[src/rtl/seq_divider_32_pkg.sv]
// Shared definitions for the sequential restoring divider.
// Holds the datapath width, the iteration count with its counter width, and
// the controller state encoding.
package seq_divider_32_pkg;

  localparam int unsigned DATA_W = 32;
  localparam int unsigned ITERS  = 32;
  localparam int unsigned CNT_W  = 5;

  typedef enum logic [1:0] {
    IDLE,
    ITER,
    DONE
  } state_e;

endpackage

[src/rtl/seq_divider_32_div_step.sv]
// One restoring-division step (purely combinational).
// Ports:
//   rem_i / rem_o : partial remainder before / after the step
//   dvd_i / dvd_o : remaining dividend bits, MSB consumed first
//   dvs_i         : divisor
//   quo_i / quo_o : quotient being built, new bit enters at the LSB
module div_step
  import seq_divider_32_pkg::*;
#(
  parameter int unsigned W = DATA_W
) (
  input  logic [W-1:0] rem_i,
  input  logic [W-1:0] dvd_i,
  input  logic [W-1:0] dvs_i,
  input  logic [W-1:0] quo_i,
  output logic [W-1:0] rem_o,
  output logic [W-1:0] dvd_o,
  output logic [W-1:0] quo_o
);

  logic [W:0] shifted;
  logic [W:0] diff;

  // rem_i < dvs_i always holds, so the shifted value stays below 2*divisor
  // and the top bit of the W+1-bit difference is a reliable sign.
  always_comb begin
    shifted = {rem_i, dvd_i[W-1]};
    diff    = shifted - {1'b0, dvs_i};
    dvd_o   = {dvd_i[W-2:0], 1'b0};
    if (!diff[W]) begin
      rem_o = diff[W-1:0];
      quo_o = {quo_i[W-2:0], 1'b1};
    end else begin
      rem_o = shifted[W-1:0];
      quo_o = {quo_i[W-2:0], 1'b0};
    end
  end

endmodule

[src/rtl/seq_divider_32.sv]
// Sequential unsigned divider, one quotient bit per clock, MSB first.
// Ports:
//   clk, rst            : clock, synchronous active-high reset
//   start               : begin a division (ignored while busy)
//   dividend, divisor   : operands, captured on an accepted start
//   Q, R                : quotient / remainder, held until the next start
//   done                : one-cycle pulse when Q/R are valid
//   busy                : high while iterating
//   div_by_zero         : set with done when the divisor was zero
module seq_divider_32
  import seq_divider_32_pkg::*;
#(
  parameter int unsigned WIDTH = DATA_W
) (
  input  logic             clk,
  input  logic             rst,
  input  logic             start,
  input  logic [WIDTH-1:0] dividend,
  input  logic [WIDTH-1:0] divisor,
  output logic [WIDTH-1:0] Q,
  output logic [WIDTH-1:0] R,
  output logic             done,
  output logic             busy,
  output logic             div_by_zero
);

  localparam logic [CNT_W-1:0] CNT_LAST = CNT_W'(ITERS - 1);

  state_e           state_q, state_d;
  logic [WIDTH-1:0] dvd_q, dvd_d;
  logic [WIDTH-1:0] dvs_q, dvs_d;
  logic [WIDTH-1:0] rem_q, rem_d;
  logic [WIDTH-1:0] quo_q, quo_d;
  logic [CNT_W-1:0] cnt_q, cnt_d;
  logic             dbz_q, dbz_d;
  logic             accept;
  logic [WIDTH-1:0] step_rem, step_dvd, step_quo;

  assign accept = start && (state_q != ITER);

  div_step #(.W(WIDTH)) u_step (
    .rem_i (rem_q),
    .dvd_i (dvd_q),
    .dvs_i (dvs_q),
    .quo_i (quo_q),
    .rem_o (step_rem),
    .dvd_o (step_dvd),
    .quo_o (step_quo)
  );

  always_ff @(posedge clk) begin
    if (rst) state_q <= IDLE;
    else     state_q <= state_d;
  end

  // A zero divisor spends a single ITER cycle so done still lands one edge
  // after the accepting edge.
  always_comb begin
    state_d = state_q;
    unique case (state_q)
      IDLE:    if (start) state_d = ITER;
      ITER:    if (dvs_q == '0 || cnt_q == CNT_LAST) state_d = DONE;
      DONE:    state_d = start ? ITER : IDLE;
      default: state_d = IDLE;
    endcase
  end

  always_comb begin
    busy = (state_q == ITER);
    done = (state_q == DONE);
  end

  always_comb begin
    dvd_d = dvd_q;
    dvs_d = dvs_q;
    rem_d = rem_q;
    quo_d = quo_q;
    cnt_d = cnt_q;
    dbz_d = dbz_q;
    if (accept) begin
      dvd_d = dividend;
      dvs_d = divisor;
      rem_d = '0;
      quo_d = '0;
      cnt_d = '0;
      dbz_d = 1'b0;
    end else if (state_q == ITER) begin
      if (dvs_q == '0) begin
        quo_d = '1;
        rem_d = dvd_q;
        dbz_d = 1'b1;
      end else begin
        rem_d = step_rem;
        dvd_d = step_dvd;
        quo_d = step_quo;
        cnt_d = cnt_q + CNT_W'(1);
      end
    end
  end

  always_ff @(posedge clk) begin
    if (rst) begin
      dvd_q <= '0;
      dvs_q <= '0;
      rem_q <= '0;
      quo_q <= '0;
      cnt_q <= '0;
      dbz_q <= 1'b0;
    end else begin
      dvd_q <= dvd_d;
      dvs_q <= dvs_d;
      rem_q <= rem_d;
      quo_q <= quo_d;
      cnt_q <= cnt_d;
      dbz_q <= dbz_d;
    end
  end

  assign Q           = quo_q;
  assign R           = rem_q;
  assign div_by_zero = dbz_q;

endmodule

[config.mk]
export PLATFORM = asap7
export DESIGN_NAME = seq_divider_32
export DESIGN_NICKNAME = d
export VERILOG_FILES = /design/src/rtl/seq_divider_32_pkg.sv /design/src/rtl/seq_divider_32_div_step.sv /design/src/rtl/seq_divider_32.sv
export SDC_FILE = /design/constraint.sdc
export NUM_CORES = 1
export LEC_CHECK = 0
export BUFFER_PORTS_ARGS = -buffer_cell BUFx2_ASAP7_75t_R
export CORE_UTILIZATION = 35
export CORNER = BC
export CTS_BUF_LIST = BUFx8_ASAP7_75t_R
export CTS_CLUSTER_DIAMETER = 10
export DETAILED_ROUTE_END_ITERATION = 8
export PLACE_DENSITY = 0.56
export REMOVE_ABC_BUFFERS = 1
export SLEW_MARGIN = 20
export SYNTH_ARGS = -nofsm -noshare
export SYNTH_HDL_FRONTEND = slang
export SYNTH_HIERARCHICAL = 1
export SYNTH_MINIMUM_KEEP_SIZE = 0
export SYNTH_SLANG_ARGS = --single-unit
[constraint.sdc]
# times in ps, capacitances in fF
create_clock -name clk -period 491 [get_ports clk]
set_input_delay 49.1 -clock clk [delete_from_list [all_inputs] [get_ports clk]]
set_output_delay 49.1 -clock clk [all_outputs]
set_load 1 [all_outputs]
==> results.yml, run 1 <==
outcome:
  status: "finished, final reports clean"
routing:
  routed.top_layer: "M5"
  wire_per_inst_um: 2.59
  vias: 10800
  drtIter0Drc: 322
  drc_errors: 0
  routed-wl-m4_um: 255
  drtAntennaViolNets: 0
  m3_length_mm: 1.72
  wirelength_mm: 3.61
  wl_m2_mm: 1.49
  vias_per_cell: 7.76
  dr.pass1.iters: 4
critical_path:
  crit_required_ps: 531
  rr_worst_depth: 15
  end_kind: "flop"
  arrival_ps: 452
  crit_fanout: 24
  timing.rr.start: "dvd_q[31]"
  ff2ff_setup_slack_ps: 79
  worstSetupPathType: "flop to flop"
  worstSetupStartpointType: "flop"
  r2r_end: "R[28]"
cells_and_area:
  multiInputGateArea_um2: 86.9
  nNetsFinal: 1301
  nFillCells: 2189
  stdcell_count: 1395
  final_cell_area_um2: 155
  regArea_um2: 39.7
  antenna_cells: 0
  drive_above_1_share_pct: 43.2
  final_util_pct: 37.6
  area_growth_syn_to_layout_pct: 6.40
die:
  row_count: 75
  initial_core_util_pct: 35.3
  die_area_um2: 501
  fp.dieW_um: 22.4
  die_h_um: 22.4
  io_pins: 134
  core-area_um2: 412
timing:
  slew_viol_final: 0
  fin_skew_ps: 5.82
  max_freq_mhz: 2430
  tightest_slew_ps: 182
  slew_headroom_pct: 43.0
  period_needed_ps: 412
  fin_ws_ps: 78.8
  min_period_over_period_pct: 84.0
  hold_violations: 0
  setup_viol: 0
  rsz0062_at_grt: "no"
synth:
  async_reset_ff_share_pct: 0
  ys_top_cells_by_count: "178 x INVx1, 136 x DFFHQNx1, 125 x BUFx2"
  syn_avg_cell_area_um2: 0.120
  seq_area_frac_synth_pct: 27.3
  yosys-top-cells-area: "DFFHQNx1 27%, OA211x2 9.3%, XNOR2x2 6.9%"
  yosys.area_share.xor_xnor_pct: 9.09
  yosysWarnings: 33
  synth-seq-cells: 136
  synth_top_area_share_pct: 27.3
  synth_top_flop_cell: "DFFHQNx1"
  synth.distinct_cells: 45
  yosysMostFrequentCell: "INVx1"
  netlist_area_um2: 145
  synth_comb_area_leader: "compound AO/OA/AOI/OAI gates"
  synth_fa_ha_area_share_pct: 2.03
  yosys.area_share.simple_pct: 16.2
  synth_compound_gate_area_share_pct: 32.4
  yosys.area.top_type: "DFFHQNx1"
  syn_inst: 1214
clocking:
  cts_tree: "done"
  root_buffer: "BUFx8"
  cts_setup_buffers: 0
  numCtsBuffers: 17
  htreeDepth: 4
  cts.path.max_buffers: 2
  clkSinkCount: 136
  ctsResizeCount: 0
  cts-hold-fix-buffers: 0
  clkLatencyLatePin_ps: 54
  path_clk_slew_ps: 14
place:
  place_hpwl_mm: 2.67
  numPortBuffers: 133
  globalplace.congestion: 0.578
  placed_cells_incl_taps: 1364
  preCtsSetupSlack_ps: 84.3
  placed_area_um2: 149
pwr:
  power_density_nw_per_um2: 9580
  ir_drop_mv: 2.32
  p_leak_nw: 101
  power_mw: 1.48
worst_hold_path:
  min_from: "divisor[23]"
  hp-class: "input pin to flop"
  hold_path_depth: 2
  min_to: "dvs_q[23]"
global_route:
  grt_first_pass_wirelength_mm: 5.43
  grt_max_degree: 65
  gr-usage-all-layers_pct: 8.70
  grt_pass1_vias: 9796
  overflow: 0
job:
  maxCapViolCount: 0
cells in the final DEF, fill, tap and decap left out, types with 3 or more instances in the layout:
| cell | Yosys | routed |
|---|---|---|
| AOI221x1 | 4 | 4 |
| AOI21x1 | 3 | 3 |
| INVx3 | 0 | 3 |
| XNOR2x2 | 63 | 63 |
| CKINVDCx5p33 | 0 | 3 |
| MAJx2 | 21 | 21 |
| NOR2x1 | 10 | 10 |
| AO32x1 | 36 | 36 |
| OA211x2 | 116 | 116 |
| OAI21x1 | 43 | 43 |
| XNOR2x1 | 16 | 16 |
| AND5x1 | 8 | 8 |
| BUFx3 | 7 | 10 |
| AND2x2 | 46 | 46 |
| OA31x2 | 4 | 4 |
| OA21x2 | 54 | 54 |
| INVx4 | 0 | 3 |
| AO21x1 | 72 | 72 |
| AOI211x1 | 33 | 33 |
| AO221x1 | 17 | 17 |
| NAND2x1 | 29 | 28 |
| AND3x1 | 67 | 67 |
| OR3x1 | 29 | 29 |
| BUFx8 | 0 | 17 |
| AO31x2 | 4 | 4 |
| BUFx2 | 125 | 133 |
| INVx1 | 178 | 178 |
| AO211x2 | 3 | 3 |
| OR2x2 | 42 | 42 |
| AND4x1 | 16 | 16 |
| DFFHQNx1 | 136 | 136 |
where the power goes:
part	internal (mW)	total, mW	switching (mW)
Sequential	0.458	0.473	0.0153
Combinational	0.330	0.629	0.299
Clock	0.178	0.381	0.203
Total	0.966	1.48	0.518
flip-flops by register name, summed over array words and instances, names as in the netlist:
| signal | cells |
|---|---|
| Q | 32 |
| R | 32 |
| dvd_q | 32 |
| dvs_q | 32 |
| cnt_q | 5 |
| state_q | 2 |
| div_by_zero | 1 |
cell families after synthesis:
kind of cell	after synthesis
AOI/OAI and AO/OA	394
xor gates and xnor gates	81
adders and majority gates	22
buffers and inverters	322
DFF	136
other	1
and+or+nand+nor	258
final cells by class:
cell class	count	share of cell area, %
multi-input cells	755	56.1
flip-flops and latches	136	25.6
repair buffers	143	6.83
inverters	179	5.07
well taps	150	2.83
clock buffers	17	1.92
clock inverters	14	1.58
tie cells	1	0.0283
routing by layer:
metal  GRT usage (%)  vias up
M1                 -     4197
M5              3.18        0
M7                 0        -
M4              3.07      104
M3              16.4      468
M6                 0        0
M2              20.0     6050
per-stage QoR:
stage | TNS (ps) | hold WS (ps)
after floorplan | -433 | 38.9
after global routing | 0 | 10.3
after detailed placement | 0 | 39.9
after global placement | 0 | 40.0
after CTS | 0 | 12.2
final | 0 | 15.8
how the worst max path moves through the flow:
stage | from | endpoint | slack, ps | cells after the start
floorplan | state_q[0] | dvs_q[0] | -7 | 4
global placement | dvd_q[31] | R[28] | 91 | 15
detailed placement | dvd_q[31] | R[28] | 84 | 15
CTS | dvd_q[31] | R[28] | 81 | 15
global route | dvd_q[31] | R[28] | 65 | 15
finish | dvd_q[31] | R[28] | 79 | 15
worst max-delay path: stages, from the launching register on:
cell and delay [ps]:
DFFHQNx1 39, INVx1 18, INVx1 13, AND2x2 19, FAx1 23, MAJx2 23, OA211x2 19, OR3x1 16
AO21x2 21, AND4x2 33, NOR3x1 60, OR5x1 51, XNOR2x1 13, OAI21x1 9, OA211x2 30, AOI211x1 11
Note: power is estimated with default switching activity, not from simulation.
==> inputs of run 2 (changes only) <==
--- a/config.mk
+++ b/config.mk
@@ -5,6 +5,7 @@
 export SDC_FILE = /design/constraint.sdc
 export NUM_CORES = 1
 export LEC_CHECK = 0
+export ABC_AREA = 1
 export BUFFER_PORTS_ARGS = -buffer_cell BUFx2_ASAP7_75t_R
 export CORE_UTILIZATION = 35
 export CORNER = BC
==> constraint.sdc (replaced) <==
# times in ps, capacitances in fF
create_clock -name clk -period 380 [get_ports clk]
set_input_delay 38 -clock clk [delete_from_list [all_inputs] [get_ports clk]]
set_output_delay 38 -clock clk [all_outputs]
set_load 1 [all_outputs]
==> run 2 against run 1 <==
Net effect: register-to-register slack worse by 34 ps; non-clock buffer count rose by 36; sequential power increased by 26%; via count is 4.6% higher; combinational power down 23%; die area grew 12%; hold slack got worse by 12 ps.
==> results.yml, run 2 <==
routing:
  wirelength_mm: 3.67
  drc_errors: 0
  dr.pass1.iters: 3
  vias: 11300
  drtAntennaViolNets: 0
  vias_per_cell: 6.69
  wire_per_inst_um: 2.17
  drtIter0Drc: 152
critical_path:
  cp-startpoint: "dvd_q[31]"
  worstSetupStartpointType: "flop"
  crit_fanout: 18
  crit_required_ps: 426
  end_kind: "flop"
  ff2ff_setup_slack_ps: 45
  arrival_ps: 381
  worstSetupPathType: "flop to flop"
  rr_worst_depth: 16
  critPathCapture: "R[28]"
  r2r_end: "R[28]"
  timing.rr.start: "dvd_q[31]"
global_route:
  gr-usage-all-layers_pct: 8.06
  grt_max_degree: 45
  grt_first_pass_wirelength_mm: 5.68
  grt_pass1_vias: 10700
  overflow: 0
clocking:
  htreeDepth: 4
  path_clk_slew_ps: 15
  cts_tree: "done"
  cts.path.max_buffers: 2
  clkLatencyLatePin_ps: 51
  clkSinkCount: 136
  root_buffer: "BUFx8"
  cts-hold-fix-buffers: 27
  cts_setup_buffers: 0
  numCtsBuffers: 17
  ctsResizeCount: 0
synth:
  synth_top_flop_cell: "DFFHQNx1"
  synth.distinct_cells: 34
  ys_top_cells_by_count: "247 x AOI21x1, 209 x INVx1, 186 x NAND2x1"
  synth-seq-cells: 136
  async_reset_ff_share_pct: 0
  yosysMostFrequentCell: "AOI21x1"
  seq_area_frac_synth_pct: 24.0
  yosys.area.top_type: "DFFHQNx1"
  yosysWarnings: 33
  syn_inst: 1455
  yosys-top-cells-area: "DFFHQNx1 24%, AOI21x1 17%, NAND2x1 9.8%"
  syn_avg_cell_area_um2: 0.114
  synth_top_area_share_pct: 24.0
  netlist_area_um2: 165
timing:
  fin_ws_ps: 44.7
  period_needed_ps: 335
  setup_tns_ps: 0
  fin_skew_ps: 4.47
  hold_violations: 0
  rsz0062_at_grt: "no"
  slew_viol_final: 0
  setup_viol: 0
  slew_headroom_pct: 52.6
  tightest_slew_ps: 152
  min_period_over_period_pct: 88.2
  max_freq_mhz: 2980
pwr:
  p_sw_share_pct: 36.4
  p_leak_nw: 121
  p_sw_uw: 576
  internal_power_mw: 1.01
  p_seq_share_pct: 37.7
  power_density_nw_per_um2: 8940
  clkPwrFrac_pct: 31.8
  ir_drop_mv: 5.10
  combinationalPowerShare_pct: 30.6
place:
  globalplace.congestion: 0.618
  placed_area_um2: 169
  preCtsSetupSlack_ps: 42.8
  numPortBuffers: 133
  place_hpwl_mm: 2.95
die:
  fp.dieW_um: 23.7
  initial_core_util_pct: 35.3
  row_count: 80
  die_h_um: 23.7
  io_pins: 134
  core-area_um2: 468
  die_area_um2: 563
cells_and_area:
  antenna_cells: 0
  nNetsFinal: 1587
  layout_common_cells: "247 x AOI21x1, 209 x INVx1, 186 x NAND2x1"
  final_cell_area_um2: 177
  final_common_cell: "AOI21x1"
  drive_above_1_share_pct: 32.7
  area_growth_syn_to_layout_pct: 7.08
outcome:
  status: "finished, final reports clean"
job:
  maxCapViolCount: 0
worst_hold_path:
  hp-class: "input pin to flop"
  min_from: "divisor[9]"
==> run 2: cell families (layout without fill, tap and decap cells) <==
logic type,after synthesis,count (layout),synth area share [%]
DFF,136,136,24.0
other,1,1,0.0265
and+or+nand+nor,417,417,23.3
buffers and inverters,361,438,13.6
adders and majority gates,1,1,0.124
xor gates and xnor gates,76,76,7.39
AOI/OAI and AO/OA,463,463,31.5
==> run 2: worst min path at each step <==
stage                             end  slack, ps  depth (start not counted)
after floorplan              dvd_q[0]         33                          1
after global placement    div_by_zero         46                          2
after detailed placement  div_by_zero         46                          2
after CTS                   dvs_q[26]       0.04                          2
after global routing        dvs_q[28]        0.1                          2
final                        dvs_q[9]          3                          2
==> run 2: power groups by stage <==
stage / logic (mW) / clock network [mW] / registers (mW)
floorplan: 0.402 / 0 / 0.612
global placement: 0.477 / 0 / 0.613
detailed placement: 0.478 / 0 / 0.613
CTS: 0.486 / 0.511 / 0.596
global route: 0.508 / 0.531 / 0.596
finish: 0.483 / 0.503 / 0.596
==> run 2: routing by layer <==
metal / part of all wire, % / wire length [um] / track usage (%) / vias up
M1: - / - / - / 4613
M2: 44 / 1620 / 19.3 / 6223
M3: 47 / 1720 / 15.7 / 390
M4: 6.0 / 219 / 2.19 / 89
M5: 3.0 / 109 / 2.15 / 0
M6: 0 / 0 / 0 / 0
M7: 0 / 0 / 0 / -
==> run 2: area by class of cell <==
type / instances / area, um^2
tap: 160 / 4.67
sequential: 136 / 39.7
tie: 1 / 0.0437
multi-input combinational: 957 / 103
clock inverter: 15 / 2.87
clock buffer: 17 / 2.97
fill: 2406 / 291
inverter: 227 / 10.3
timing repair buffer: 179 / 13.4
==> run 2: per-stage QoR <==
stage	std cells	total power, mW	util, %	hold WS (ps)
after global routing	1692	1.64	37.8	0.149
final	1692	1.58	37.8	3.42
after global placement	1631	1.09	36.1	46.3
after floorplan	1321	1.01	-	32.7
after CTS	1690	1.59	37.8	0.0420
after detailed placement	1631	1.09	36.1	46.5
==> run 2: worst max-delay path, stage by stage (launching register included) <==
cell,delay (ps)
DFFHQNx1,38
INVx2,14
INVx1,13
NAND2x1,13
INVx1,11
FAx1,38
OAI21x1,17
AOI21x1,15
NAND2x1,9
AOI21x1,14
OAI21x1,20
AOI21x1,22
INVx5,21
NAND2x2,36
OAI21x1,12
NAND2x1,13
AOI21x1,11
==> inputs of run 3 (changes only) <==
--- a/config.mk
+++ b/config.mk
@@ -7,13 +7,15 @@
 export LEC_CHECK = 0
 export ABC_AREA = 1
 export BUFFER_PORTS_ARGS = -buffer_cell BUFx2_ASAP7_75t_R
-export CORE_UTILIZATION = 35
+export CAP_MARGIN = 0
+export CORE_UTILIZATION = 56
 export CORNER = BC
 export CTS_BUF_LIST = BUFx8_ASAP7_75t_R
 export CTS_CLUSTER_DIAMETER = 10
 export DETAILED_ROUTE_END_ITERATION = 8
-export PLACE_DENSITY = 0.56
+export PLACE_DENSITY = 0.8
 export REMOVE_ABC_BUFFERS = 1
+export SETUP_SLACK_MARGIN = 40.0
 export SLEW_MARGIN = 20
 export SYNTH_ARGS = -nofsm -noshare
 export SYNTH_HDL_FRONTEND = slang
==> run 3 against run 2 <==
Net effect: global-route usage rose by 2.6 points; critical endpoint is now R[5]; fmax rose by 1.5%; critical path type unchanged; cell count fell by 3.0%; largest cell class unchanged.
==> results.yml, run 3 (synthesis results as in run 2) <==
outcome:
  status: "finished, final reports clean"
timing:
  period_needed_ps: 330
  fin_ws_ps: 49.6
  hold_violations: 0
  fin_skew_ps: 4.60
  max_freq_mhz: 3030
  min_period_over_period_pct: 87.0
  setup_tns_ps: 0
  rsz0062_at_grt: "no"
  tightest_slew_ps: 184
  slew_viol_final: 0
  setup_viol: 0
  slew_headroom_pct: 42.4
  whs_ps: 2.04
cells_and_area:
  nNetsFinal: 1571
  stdcell_count: 1642
  drive_above_1_share_pct: 32.0
  final_common_cell: "AOI21x1"
  layout_common_cells: "247 x AOI21x1, 209 x INVx1, 186 x NAND2x1"
  area_growth_syn_to_layout_pct: 5.42
  final_cell_area_um2: 174
  antenna_cells: 0
  final_util_pct: 59.8
die:
  io_pins: 134
  fp.dieW_um: 19.2
  die_h_um: 19.2
  die_area_um2: 368
  core-area_um2: 291
  row_count: 63
  initial_core_util_pct: 56.7
critical_path:
  crit_fanout: 17
  worstSetupStartpointType: "flop"
  rr_worst_depth: 12
  crit_required_ps: 414
  arrival_ps: 365
  end_kind: "flop"
  worstSetupPathType: "flop to flop"
global_route:
  grt_use_m4_pct: 2.56
  overflow: 0
  grt_pass1_vias: 10500
  grt_first_pass_wirelength_mm: 5.07
  gr-usage-all-layers_pct: 10.7
  gr-usage-m3_pct: 20.9
  gr-usage-m2_pct: 26.0
  grt_max_degree: 42
  busiest_layer: "M2"
pwr:
  power_density_nw_per_um2: 9000
  p_leak_nw: 121
  power_mw: 1.57
  ir_drop_mv: 4.75
job:
  maxCapViolCount: 0
routing:
  dr.pass1.iters: 4
  wire_per_inst_um: 1.96
  vias_per_cell: 6.91
  wirelength_mm: 3.21
  drtIter0Drc: 160
  drc_errors: 0
  drtAntennaViolNets: 0
  vias: 11300
clocking:
  cts_tree: "done"
  htreeDepth: 4
  root_buffer: "BUFx8"
  ctsResizeCount: 0
  numCtsBuffers: 17
  path_clk_slew_ps: 16
  clkLatencyLatePin_ps: 50
  clkSinkCount: 136
  cts.path.max_buffers: 2
place:
  preCtsSetupSlack_ps: 46.9
  numPortBuffers: 133
  place_hpwl_mm: 2.57
  placed_area_um2: 168
  globalplace.congestion: 0.592
  placed_cells_incl_taps: 1593
worst_hold_path:
  hp-class: "input pin to flop"
  hold_path_depth: 2
==> run 3: changes by cell type in the layout (fill, tap and decap cells not counted) <==
cell          previous run  this run
BUFx2                  162       142
BUFx3                   16        20
BUFx8                   17        18
CKINVDCx5p33             5         1
CKINVDCx6p67             1         2
INVx3                    2         3
INVx4                    1         3
INVx5                    5         4
INVx6                    2         3
INVx8                    1         0
==> run 3: repair_timing <==
action / 4_1_cts / 5_1_grt
setup buffers: 0 / 8
hold endpoints to repair: 2 / 7
setup endpoints to repair: 0 / 11
hold buffers: 2 / 7
==> run 3: layout make-up <==
class                   instances  area [um^2]
repair buffers                163         12.2
fillers                      1603          117
flip-flops and latches        136         39.7
clock buffers                  18         3.15
clock inverters                14         2.06
tie cells                       1       0.0437
inverters                     227         10.3
well taps                     126         3.67
multi-input cells             957          103
==> run 3: worst max-delay path: stages, from the launching register on <==
cell and delay [ps]:
DFFHQNx1 41, INVx1 24, XOR2x2 37, NOR2x1 17, NAND2x1 20, NOR2x1 17, AOI21x1 28, OAI21x1 26
NAND2x2 43, AOI21x1 18, NOR2x1 13, AOI21x1 10, AOI21x1 11
==> run 3: power breakdown <==
group	switching (mW)	internal [mW]
registers	0.0151	0.581
clock network	0.255	0.242
logic	0.289	0.185
==> run 3: path summary, 6_finish.rpt <==
check | from | end | slack [ps]
max reg2reg | R[27] | R[5] | 50
min | divisor[13] | dvs_q[13] | 2
min reg2reg | Q[2] | Q[3] | 46
max | R[27] | R[5] | 50
==> run 3: per-layer routing <==
layer  wire, um  vias up  part of all wire (%)
M1            -     4580                     -
M2         1320     6112                    41
M3         1520      542                    47
M4          271      105                   8.4
M5          100        0                   3.1
M6            0        0                     0
M7            0        -                     0
